`src/rtl/alu4_sched.sv`:
```
// alu4_sched: two-client round-robin scheduler and sequencer for the
// external 4-bit AND/OR/XOR/ADD units. It grants one operation at a time,
// drives the selected unit for one cycle, registers the result and returns
// it to the winning client with a single-cycle ack.
module alu4_sched #(
    parameter int unsigned W     = 4,
    parameter int unsigned CNT_W = 8
) (
    input  logic             clk,
    input  logic             rst_n,
    input  logic             req0,
    input  logic             req1,
    input  logic [1:0]       op0,
    input  logic [1:0]       op1,
    input  logic [W-1:0]     a0,
    input  logic [W-1:0]     b0,
    input  logic [W-1:0]     a1,
    input  logic [W-1:0]     b1,
    output logic             ack0,
    output logic             ack1,
    output logic [W-1:0]     res,
    output logic             res_c,
    output logic [1:0]       gnt,
    output logic             busy,
    output logic [3:0]       alu_en,
    output logic [W-1:0]     alu_a,
    output logic [W-1:0]     alu_b,
    input  logic [W-1:0]     alu_y,
    input  logic             alu_c,
    output logic [CNT_W-1:0] op_cnt
);

    localparam logic [1:0] OP_ADD = 2'b11;

    typedef enum logic [1:0] {
        S_IDLE  = 2'd0,
        S_ISSUE = 2'd1,
        S_DONE  = 2'd2
    } state_t;

    state_t           state, state_nxt;
    logic             ptr, ptr_nxt;      // 0: client 0 preferred on contention
    logic [1:0]       op_q, op_nxt;
    logic [W-1:0]     a_q, a_nxt;
    logic [W-1:0]     b_q, b_nxt;
    logic [1:0]       gnt_nxt;
    logic             ack0_nxt, ack1_nxt;
    logic [W-1:0]     res_nxt;
    logic             res_c_nxt;
    logic             busy_nxt;
    logic [CNT_W-1:0] op_cnt_nxt;
    logic             win1;

    // State, captured operation and all registered outputs
    always_ff @(posedge clk or negedge rst_n) begin
        if (!rst_n) begin
            state  <= S_IDLE;
            ptr    <= 1'b0;
            op_q   <= 2'b00;
            a_q    <= '0;
            b_q    <= '0;
            gnt    <= 2'b00;
            ack0   <= 1'b0;
            ack1   <= 1'b0;
            res    <= '0;
            res_c  <= 1'b0;
            busy   <= 1'b0;
            op_cnt <= '0;
        end else begin
            state  <= state_nxt;
            ptr    <= ptr_nxt;
            op_q   <= op_nxt;
            a_q    <= a_nxt;
            b_q    <= b_nxt;
            gnt    <= gnt_nxt;
            ack0   <= ack0_nxt;
            ack1   <= ack1_nxt;
            res    <= res_nxt;
            res_c  <= res_c_nxt;
            busy   <= busy_nxt;
            op_cnt <= op_cnt_nxt;
        end
    end

    // Next-state, arbitration, capture and result/ack sequencing
    always_comb begin
        state_nxt  = state;
        ptr_nxt    = ptr;
        op_nxt     = op_q;
        a_nxt      = a_q;
        b_nxt      = b_q;
        gnt_nxt    = gnt;
        ack0_nxt   = 1'b0;
        ack1_nxt   = 1'b0;
        res_nxt    = res;
        res_c_nxt  = res_c;
        busy_nxt   = busy;
        op_cnt_nxt = op_cnt;
        win1       = 1'b0;

        case (state)
            S_IDLE: begin
                if (req0 || req1) begin
                    // A lone requester always wins; on contention the pointer decides
                    win1      = req1 && (!req0 || ptr);
                    op_nxt    = win1 ? op1 : op0;
                    a_nxt     = win1 ? a1 : a0;
                    b_nxt     = win1 ? b1 : b0;
                    gnt_nxt   = win1 ? 2'b10 : 2'b01;
                    ptr_nxt   = !win1;
                    busy_nxt  = 1'b1;
                    state_nxt = S_ISSUE;
                end
            end
            S_ISSUE: begin
                res_nxt    = alu_y;
                res_c_nxt  = (op_q == OP_ADD) ? alu_c : 1'b0;
                ack0_nxt   = gnt[0];
                ack1_nxt   = gnt[1];
                op_cnt_nxt = CNT_W'(op_cnt + 1'b1);
                state_nxt  = S_DONE;
            end
            S_DONE: begin
                gnt_nxt   = 2'b00;
                busy_nxt  = 1'b0;
                state_nxt = S_IDLE;
            end
            default: begin
                gnt_nxt   = 2'b00;
                busy_nxt  = 1'b0;
                state_nxt = S_IDLE;
            end
        endcase
    end

    // Unit enable and operands: decoded only from state and captured registers
    always_comb begin
        alu_en = 4'b0000;
        alu_a  = '0;
        alu_b  = '0;
        if (state == S_ISSUE) begin
            alu_en = 4'(4'b0001 << op_q);
            alu_a  = a_q;
            alu_b  = b_q;
        end
    end

endmodule
```
`config.mk`:
```
export PLATFORM = ihp-sg13g2
export DESIGN_NAME = alu4_sched
export DESIGN_NICKNAME = d
export VERILOG_FILES = /design/src/rtl/alu4_sched.sv
export SDC_FILE = /design/constraint.sdc
export NUM_CORES = 1
export LEC_CHECK = 0
export BUFFER_PORTS_ARGS = -buffer_cell sg13g2_buf_1
export CORE_MARGIN = 22
export CORE_UTILIZATION = 49
export CTS_CLUSTER_DIAMETER = 40
export DETAILED_ROUTE_END_ITERATION = 16
export PLACE_DENSITY = 0.81
export SLEW_MARGIN = 20
export SYNTH_ARGS = -nofsm -noshare
export SYNTH_HDL_FRONTEND = slang
export SYNTH_SLANG_ARGS = --single-unit
```
`constraint.sdc`:
```
create_clock -name clk -period 0.95 [get_ports clk]
set_input_delay 0.1425 -clock clk [delete_from_list [all_inputs] [get_ports clk]]
set_output_delay 0.1425 -clock clk [all_outputs]
set_load 0.02 [all_outputs]
```
==> results of run 1 <==
-- per-stage QoR --
step / TNS (ps) / hold slack (ps) / power, W / setup slack, ps / instances
after floorplan: 0 / 240 / 0.00382 / 88.6 / 136
after global placement: 0 / 269 / 0.00427 / 97.0 / 204
after detailed placement: 0 / 279 / 0.00435 / 56.0 / 204
after CTS: -467 / 80.5 / 0.00531 / -63.6 / 219
after global routing: -1170 / 69.5 / 0.00564 / -116 / 219
final: -316 / 94.3 / 0.00535 / -47.2 / 219
-- power by group --
group / internal, W / switching [W]
Clock: 0.000348 / 0.000284
Combinational: 0.000870 / 0.00107
Sequential: 0.00255 / 0.000227
-- repair_timing --
item / 4_1_cts / 5_1_grt
setup endpoints to repair: 12 / 21
setup buffers: 5 / 1
pin swaps: 4 / 5
resized for setup: 28 / 9
-- flip-flops by register name, summed over array words and instances, names as in the netlist --
name,flops
op_cnt,8
a_q,4
b_q,4
res,4
gnt,2
op_q,2
state,2
ack0,1
ack1,1
busy,1
ptr,1
res_c,1
-- worst reg2reg max path, delay by kind of cell (launching register included) --
family	cells	stage delay (ps)
xor gates and xnor gates	1	100
and+or+nand+nor	3	320
buffers and inverters	2	200
DFF	1	210
-- how the worst min path moves through the flow --
stage / startpoint / endpoint / depth (start not counted)
3_5_place_dp: op_cnt[7] / op_cnt[7] / 1
2_1_floorplan: rst_n / a_q[0] / 0
4_1_cts: b0[3] / b_q[3] / 3
5_1_grt: op0[1] / op_q[1] / 3
6_report: b0[3] / b_q[3] / 3
3_3_place_gp: op_cnt[7] / op_cnt[7] / 1
-- synthesized netlist by cell type, drive strengths merged (3+ instances only) --
| master | count |
|---|---|
| nand3 | 12 |
| inv | 13 |
| o21ai | 3 |
| and2 | 6 |
| nor3 | 3 |
| mux2 | 4 |
| nand2 | 14 |
| a21oi | 9 |
| nor2 | 10 |
| a22oi | 9 |
| xor2 | 3 |
| xnor2 | 5 |
| dfrbpq | 31 |
| buf | 6 |
| nand2b | 4 |
-- cells by family after synthesis --
family | Yosys count | share of synthesized area
simple gates | 53 | 0.184
flops | 31 | 0.601
compound gates | 21 | 0.0817
buf+inv | 19 | 0.0588
xor+xnor | 8 | 0.0459
mux | 4 | 0.0287
-- metal layers --
metal / vias to the layer above / GRT usage / share of wire
Metal5: - / 0 / 0.0027
Metal4: 2 / 0 / 0.018
Metal3: 21 / 0.104 / 0.47
Metal2: 551 / 0.156 / 0.51
Metal1: 647 / - / -
-- area by class of cell --
class	instances	area [um^2]	share of cell area
Clock buffer	9	131	0.0387
Clock inverter	1	5.44	0.00161
Inverter	13	76.2	0.0226
Multi-Input combinational cell	86	909	0.269
Timing Repair Buffer	79	733	0.217
Sequential cell	31	1520	0.450
==> reports/metrics.csv, run 1 <==
metric,value,unit
FP Rows,18,
DR vias/cell,5.58,
# DRC,0,
Die Area,13400,um^2
crit path cell chain,nand2b_2 > buf_8 > buf_16 > nor2_2 > buf_2,
"commonest non-fill, non-tap cell in the layout",buf_1,
R2R cell count,6,
most frequent cells in the layout,"59 x buf_1, 31 x dfrbpq_1, 14 x nand2_1",
Final nets,249,
worst-margin pin slew,200,ps
Levels on crit path,5,
Post-Route Utilization,0.693,
Inserted Clock Buffers,9,
Synth area leaders,"dfrbpq_1 60%, nand3_1 4.3%, nand2_1 4.0%, a22oi_1 3.9%, a21oi_1 3.2%",
Power Density,1580,nW/um^2
Initial DRC Count,115,
routed via count,1221,
Netlist cell types,23,
number of buffers added on ports,58,
Leak,116,nW
number of H-tree levels,3,
Slew headroom,0.920,
max-cap check violation count,0,
Worst Setup EP,alu_b[0],
Synth-to-Final Area Change,33.4,%
placed inst area,3010,um^2
Final Hold Fails,0,
Yosys reg bits,31,
gpl congestion,0.581,
Clock transition at path regs,40,ps
r2r setup slk,0,ps
tap cell count,0,
syn_area_per_cell,18.6,um^2
fmax,1000,MHz
ratio of cells with drive above 1 in the final layout,0.210,
drt total wl,5850,um
crit share post-route,1.05,
CP max-delay cell,dfrbpq_1,
Metal2 wire length,2980,um
Worst VDD drop,8.03,mV
Cells after Synth,136,
max-fanout violation count,0,
detailed placer's ending HPWL,4510,um
largest net degree at the start of global routing,9,
Final min period,997,ps
root buf cell,buf_4,
Worst path max stage delay,210,ps
RSZ-0062 raised after global routing,true,
Final Max Tran Viols,0,
Synth area leader,dfrbpq_1,
Hold Buf Count CTS,0,
failing checks,negative setup slack,
"Largest delay share family, worst path",buffers and inverters,
CP arrival,850,ps
Core Area,4870,um^2
Main synth FF type,dfrbpq_1,
Hold WC Path Type,in2reg,
Metal3 WL,2750,um
antenna violations before repair,0,
vias in the first global route,1282,
Starting Density,0.520,
clock sink count,31,
WL Metal4,106,um
GRT Total Usage,0.0637,
CTS tree,done,
ANT nets after route,0,
Critical R2R Launch,state[0],
cell area after layout,3370,um^2
"Max FO, Critical Path",7,
Synth warnings,1,
final setup violating endpoints,9,
WL/cell,26.7,um
worst path bufs/invs,3,
io pins,59,
worst reg2reg endpoint,op_cnt[7],
Synth top area share,0.601,
Syn Nets,165,
Post-Syn Area,2530,um^2
Die X,116,um
Clock Skews,5.40,ps
remaining global-route overflow,0,
status,finished with violations,
Worst Setup SP,state[0],
filler instances,237,
crit start category,register,
ANT cells,0,
register area share after synthesis,0.601,
final worst setup slack,-47.2,ps
Worst setup EP type,output port,
Critical Path RT,810,ps
Max clock buf depth,2,
WS Path Type,reg2out,
Pre-Repair DR Iteration Count,4,
Die Y,116,um
clock latency on the worst-skew pair,210,ps
first-pass GRT wire length,9070,um
(Power assumes the default switching activity.)
==> inputs of run 2 (changes only) <==
==> constraint.sdc (replaced) <==
create_clock -name clk -period 0.95 [get_ports clk]
set_input_delay 0.095 -clock clk [delete_from_list [all_inputs] [get_ports clk]]
set_output_delay 0.095 -clock clk [all_outputs]
set_load 0.02 [all_outputs]
==> run 2 against run 1 <==
The run still ends with negative setup slack unresolved. Total power grew 2.0%. Sequential power is essentially flat. Register-to-register slack lost 40 ps. Wire length shrank 1.2%. Hold slack lost 46 ps. Setup slack gained 5.2 ps. Fmax grew 0.53%. Die area is the same. Clock-buffer cell count is the same. Critical path type is now reg2reg. Largest power group unchanged.
==> reports/metrics.csv, run 2 (synthesized netlist as in run 1, its figures left out) <==
metric,value,unit,change
number of buffers added on ports,58,,unchanged
ratio of cells with drive above 1 in the final layout,0.210,,-0.000224
Post-Route Utilization,0.703,,+0.00970
Core Area,4870,um^2,unchanged
r2r setup slk,-40,ps,-40 ps
remaining global-route overflow,0,,unchanged
Die X,116,um,unchanged
most frequent cells in the layout,"63 x buf_1, 30 x dfrbpq_1, 13 x inv_1, 13 x nand2_1, 13 x buf_2",,
Critical R2R Launch,state[1],,
final setup violating endpoints,10,,+1
ANT cells,0,,unchanged
clock share of power,0.117,,about the same
worst-margin pin slew,222,ps,+22.5 ps
worst path bufs/invs,2,,-1
R2R cell count,6,,unchanged
Final Hold Fails,0,,unchanged
crit path cell chain,nand2b_2 > buf_1 > buf_2 > nor3_2 > nand3_1 > xnor2_1,,
io pins,59,,unchanged
Worst path max stage delay,180,ps,-30 ps
Max clock buf depth,2,,unchanged
"Largest delay share family, worst path",simple AND/OR/NAND/NOR gates,,
# DRC,0,,unchanged
WS Path Type,reg2reg,,
worst reg2reg endpoint,op_cnt[7],,
Largest register FFs,8,,unchanged
Worst Setup EP,op_cnt[7],,
Final min period,992,ps,-5.23 ps
"Max FO, Critical Path",3,,-4
first-pass GRT wire length,8880,um,-2.1%
Hold WC Path Type,in2reg,,
Starting Density,0.520,,unchanged
Worst setup EP type,register,,
clock latency on the worst-skew pair,220,ps,about the same
Inserted Clock Buffers,9,,unchanged
routed via count,1223,,+0.16%
Power Density,1590,nW/um^2,+0.60%
gpl congestion,0.575,,-0.91%
final worst setup slack,-42.0,ps,+5.23 ps
number of H-tree levels,3,,unchanged
Hold Buf Count CTS,0,,unchanged
antenna violations before repair,0,,unchanged
vias in the first global route,1307,,+2.0%
GRT Total Usage,0.0617,,-0.00195
Final nets,254,,+2.0%
RSZ-0062 raised after global routing,true,,
failing checks,negative setup slack,,
cell area after layout,3420,um^2,+1.4%
detailed placer's ending HPWL,4530,um,+0.42%
Worst VDD drop,19.8,mV,+150%
root buf cell,buf_4,,
CTS tree,done,,
Clock Skews,5.12,ps,-0.280 ps
"commonest non-fill, non-tap cell in the layout",buf_1,,
CP arrival,1090,ps,+240 ps
status,finished with violations,,
CP max-delay cell,dfrbpq_1,,
Switch Pwr,0.00159,W,+0.84%
drt total wl,5780,um,-1.2%
clock sink count,31,,unchanged
Leak,115,nW,-0.82%
Clock transition at path regs,40,ps,about the same
Initial DRC Count,90,,-22%
FP Rows,18,,unchanged
Net Sw Frac,0.292,,-0.00337
Top reg by flops,op_cnt,,
Slew headroom,0.911,,-0.00897
DR vias/cell,5.46,,-2.1%
Comb power frac,0.375,,+0.013
ANT nets after route,0,,unchanged
Internal,0.00386,W,+2.5%
crit share post-route,1.04,,-0.00550
Levels on crit path,6,,+1
placed inst area,2990,um^2,-0.60%
Critical Path RT,1040,ps,+230 ps
Worst Setup SP,state[1],,
Final Max Tran Viols,0,,unchanged
crit start category,register,,
tap cell count,0,,unchanged
max-cap check violation count,0,,unchanged
largest net degree at the start of global routing,9,,unchanged
Synth-to-Final Area Change,35.2,%,
fmax,1010,MHz,+0.53%
Die Y,116,um,unchanged
Hold Startpoint,b0[0],,
Die Area,13400,um^2,unchanged
Pre-Repair DR Iteration Count,4,,unchanged
WL/cell,25.8,um,-3.4%
max-fanout violation count,0,,unchanged
sequential share of power,0.508,,-0.011
==> run 2: power by group through the flow <==
stage / Clock [W] / Sequential (W) / Combinational (W)
after floorplan: 0 / 0.00291 / 0.000906
after global placement: 0 / 0.00276 / 0.00150
after detailed placement: 0 / 0.00278 / 0.00156
after CTS: 0.000648 / 0.00276 / 0.00184
after global routing: 0.000701 / 0.00281 / 0.00222
final: 0.000636 / 0.00277 / 0.00205
==> run 2: how the worst min path moves through the flow <==
stage	to	depth (start not counted)
floorplan	a_q[0]	0
global placement	b_q[0]	3
detailed placement	a_q[0]	3
CTS	b_q[0]	3
global route	b_q[1]	3
finish	b_q[0]	3
==> run 2: metrics by stage <==
stage          total power, W  setup TNS [ps]  hold slack, ps  cells  setup WS (ps)
3_5_place_dp          0.00434               0             272    204           38.9
5_1_grt               0.00573            -858            38.7    224          -94.5
6_report              0.00545            -230            48.5    224          -42.0
2_1_floorplan         0.00382               0             192    136            136
3_3_place_gp          0.00426               0             258    204            105
4_1_cts               0.00525            -120            39.8    218          -41.2
==> run 2: worst register-to-register path: stages, from the launching register on <==
cell	delay, ps
dfrbpq_1	180
nand2b_2	150
buf_1	110
buf_2	90
nor3_2	120
nand3_1	110
xnor2_1	120
==> run 2: area by class of cell <==
class / instances / area, um^2
flip-flops and latches: 31 / 1520
fillers: 227 / 1450
multi-input cells: 86 / 902
repair buffers: 84 / 786
clock buffers: 9 / 131
inverters: 13 / 76.2
clock inverters: 1 / 5.44
==> run 2: per-layer routing <==
metal / up-vias / track usage / routed length, um / share of wire
Metal1: 649 / - / - / -
Metal2: 556 / 0.149 / 2920 / 0.50
Metal3: 18 / 0.103 / 2750 / 0.48
Metal4: 0 / 0 / 113 / 0.020
Metal5: - / 0 / 0 / 0
==> run 2: timing repair <==
action,in CTS,in global routing
setup buffers,4,8
resized for setup,28,14
gates cloned,0,0
pin swaps,1,8
endpoints found under the setup margin,12,18
==> inputs of run 3 (changes only) <==
--- a/config.mk
+++ b/config.mk
@@ -10,6 +10,7 @@
 export CORE_UTILIZATION = 49
 export CTS_CLUSTER_DIAMETER = 40
 export DETAILED_ROUTE_END_ITERATION = 16
+export MAX_ROUTING_LAYER = Metal4
 export PLACE_DENSITY = 0.81
 export SLEW_MARGIN = 20
 export SYNTH_ARGS = -nofsm -noshare
==> run 3 against run 2 <==
The flow still finishes with violations (negative setup slack). Total power fell by 0.15%. Via count rose by 1.8%. Die area did not move. Global-route usage rose by 2.4 points. Sequential share of layout area did not move. Register-to-register slack barely moved. Sequential cell count did not move. Wire length fell by 0.26%. Design area did not move. Critical path type unchanged. Largest cell class unchanged.
==> reports/metrics.csv, run 3 (synthesized netlist as in run 1, its figures left out) <==
metric,value,unit,change
Die X,116,um,unchanged
drt total wl,5770,um,-0.26%
Max clock buf depth,2,,unchanged
Worst Setup EP,op_cnt[7],,
Post-Route Utilization,0.703,,unchanged
worst path bufs/invs,2,,unchanged
Initial DRC Count,103,,+14%
Final min period,991,ps,-1.39 ps
Hold Crit Depth,3,,unchanged
remaining global-route overflow,0,,unchanged
max-fanout violation count,0,,unchanged
worst-margin pin slew,231,ps,+9.28 ps
worst reg2reg endpoint,op_cnt[7],,
status,finished with violations,,
Clock Skews,2.93,ps,-2.19 ps
WL/cell,25.9,um,+0.19%
Worst VDD drop,19.8,mV,about the same
final setup violating endpoints,9,,-1
cell area after layout,3420,um^2,unchanged
number of buffers added on ports,58,,unchanged
io pins,59,,unchanged
CP arrival,1080,ps,about the same
ANT cells,0,,unchanged
Die Y,116,um,unchanged
Hold Buf Count CTS,0,,unchanged
R2R cell count,6,,unchanged
routed via count,1245,,+1.8%
Pre-Repair DR Iteration Count,4,,unchanged
Setup WS pre-CTS,38.9,ps,unchanged
Clock transition at path regs,40,ps,about the same
failing checks,negative setup slack,,
crit share post-route,1.04,,-0.00146
Top Metal Used,Metal4,,
FP Rows,18,,unchanged
CTS tree,done,,
first-pass GRT wire length,8910,um,+0.25%
Critical R2R Launch,state[1],,
crit start category,register,,
largest net degree at the start of global routing,9,,unchanged
vias in the first global route,1308,,+0.077%
Worst setup EP type,register,,
final worst setup slack,-40.6,ps,+1.39 ps
# DRC,0,,unchanged
number of H-tree levels,3,,unchanged
placed inst area,2990,um^2,unchanged
DP Cell Count,204,,unchanged
"Max FO, Critical Path",3,,unchanged
Leak,115,nW,about the same
Final nets,253,,-0.39%
crit path cell chain,nand2b_2 > buf_1 > buf_2 > nor3_2 > nand3_1 > xnor2_1,,
ratio of cells with drive above 1 in the final layout,0.215,,+0.00543
Slew headroom,0.908,,-0.00370
Final Max Tran Viols,0,,unchanged
Levels on crit path,6,,unchanged
Power Total,0.00544,W,-0.15%
Power Density,1590,nW/um^2,-0.15%
detailed placer's ending HPWL,4530,um,unchanged
Core Area,4870,um^2,unchanged
CP max-delay cell,dfrbpq_1,,
RSZ-0062 raised after global routing,true,,
fmax,1010,MHz,+0.14%
Synth-to-Final Area Change,35.2,%,unchanged
GRT Total Usage,0.0860,,+0.0243
root buf cell,buf_4,,
"Largest delay share family, worst path",simple AND/OR/NAND/NOR gates,,
Die Area,13400,um^2,unchanged
Top reg by flops,op_cnt,,
Starting Density,0.520,,unchanged
Metal3 WL,2760,um,about the same
clock latency on the worst-skew pair,210,ps,about the same
gpl congestion,0.724,,+26%
max-cap check violation count,0,,unchanged
Inserted Clock Buffers,9,,unchanged
"commonest non-fill, non-tap cell in the layout",buf_1,,
WL Metal4,141,um,+25%
Critical Path RT,1040,ps,about the same
final std cells w/o fill,223,,-0.45%
clock sink count,31,,unchanged
r2r setup slk,-40,ps,about the same
WS Path Type,reg2reg,,
antenna violations before repair,0,,unchanged
DR vias/cell,5.58,,+2.3%
Final Hold Fails,0,,unchanged
ANT nets after route,0,,unchanged
Worst Setup SP,state[1],,
most frequent cells in the layout,"62 x buf_1, 30 x dfrbpq_1, 13 x inv_1, 13 x nand2_1, 13 x buf_2",,
Metal2 wire length,2870,um,-1.5%
Largest register FFs,8,,unchanged
Worst path max stage delay,180,ps,about the same
filler instances,227,,unchanged
Hold WC Path Type,in2reg,,
tap cell count,0,,unchanged
## run 3: cell count changes in the layout (fill, tap and decap cells not counted)
cell | before | now
nor3_2 | 2 | 3
nor3_1 | 1 | 0
buf_1 | 63 | 62
## run 3: final cells by class
class	count	area [um^2]	share of cell area
repair buffers	83	778	0.228
inverters	13	76.2	0.0223
flip-flops and latches	31	1520	0.445
multi-input cells	86	909	0.266
clock inverters	1	5.44	0.00159
clock buffers	9	131	0.0382
## run 3: power by group
part	switching, W	internal [W]	total [W]
clock	0.000280	0.000348	0.000629
sequential	0.000221	0.00255	0.00277
combinational	0.00109	0.000957	0.00204
total	0.00159	0.00386	0.00544
## run 3: per-layer routing
metal	GRT usage	vias to the layer above
Metal2	0.150	576
Metal1	-	647
Metal4	0	0
Metal5	-	-
Metal3	0.102	22
## run 3: worst min-delay path by stage
stage / slack, ps / to / start
2_1_floorplan: 190 / a_q[0] / rst_n
3_3_place_gp: 260 / b_q[0] / b0[0]
3_5_place_dp: 270 / a_q[0] / a0[0]
4_1_cts: 40 / b_q[0] / b0[0]
5_1_grt: 40 / b_q[1] / b0[1]
6_report: 50 / b_q[3] / b0[3]
## run 3: through the flow
step | TNS (ps) | hold slack [ps]
global placement | 0 | 258
finish | -172 | 48.7
floorplan | 0 | 192
global route | -827 | 38.7
CTS | -120 | 39.8
detailed placement | 0 | 272
## run 3: worst register-to-register path, stage by stage (launching register included)
cell and delay, ps:
dfrbpq_1 180, nand2b_2 150, buf_1 110, buf_2 90, nor3_2 110, nand3_1 110
xnor2_1 120
## run 3: repair_timing
action	4_1_cts	5_1_grt
setup buffers	4	7
setup endpoints to repair	12	18
gates resized for setup	28	15
pin swaps	1	8
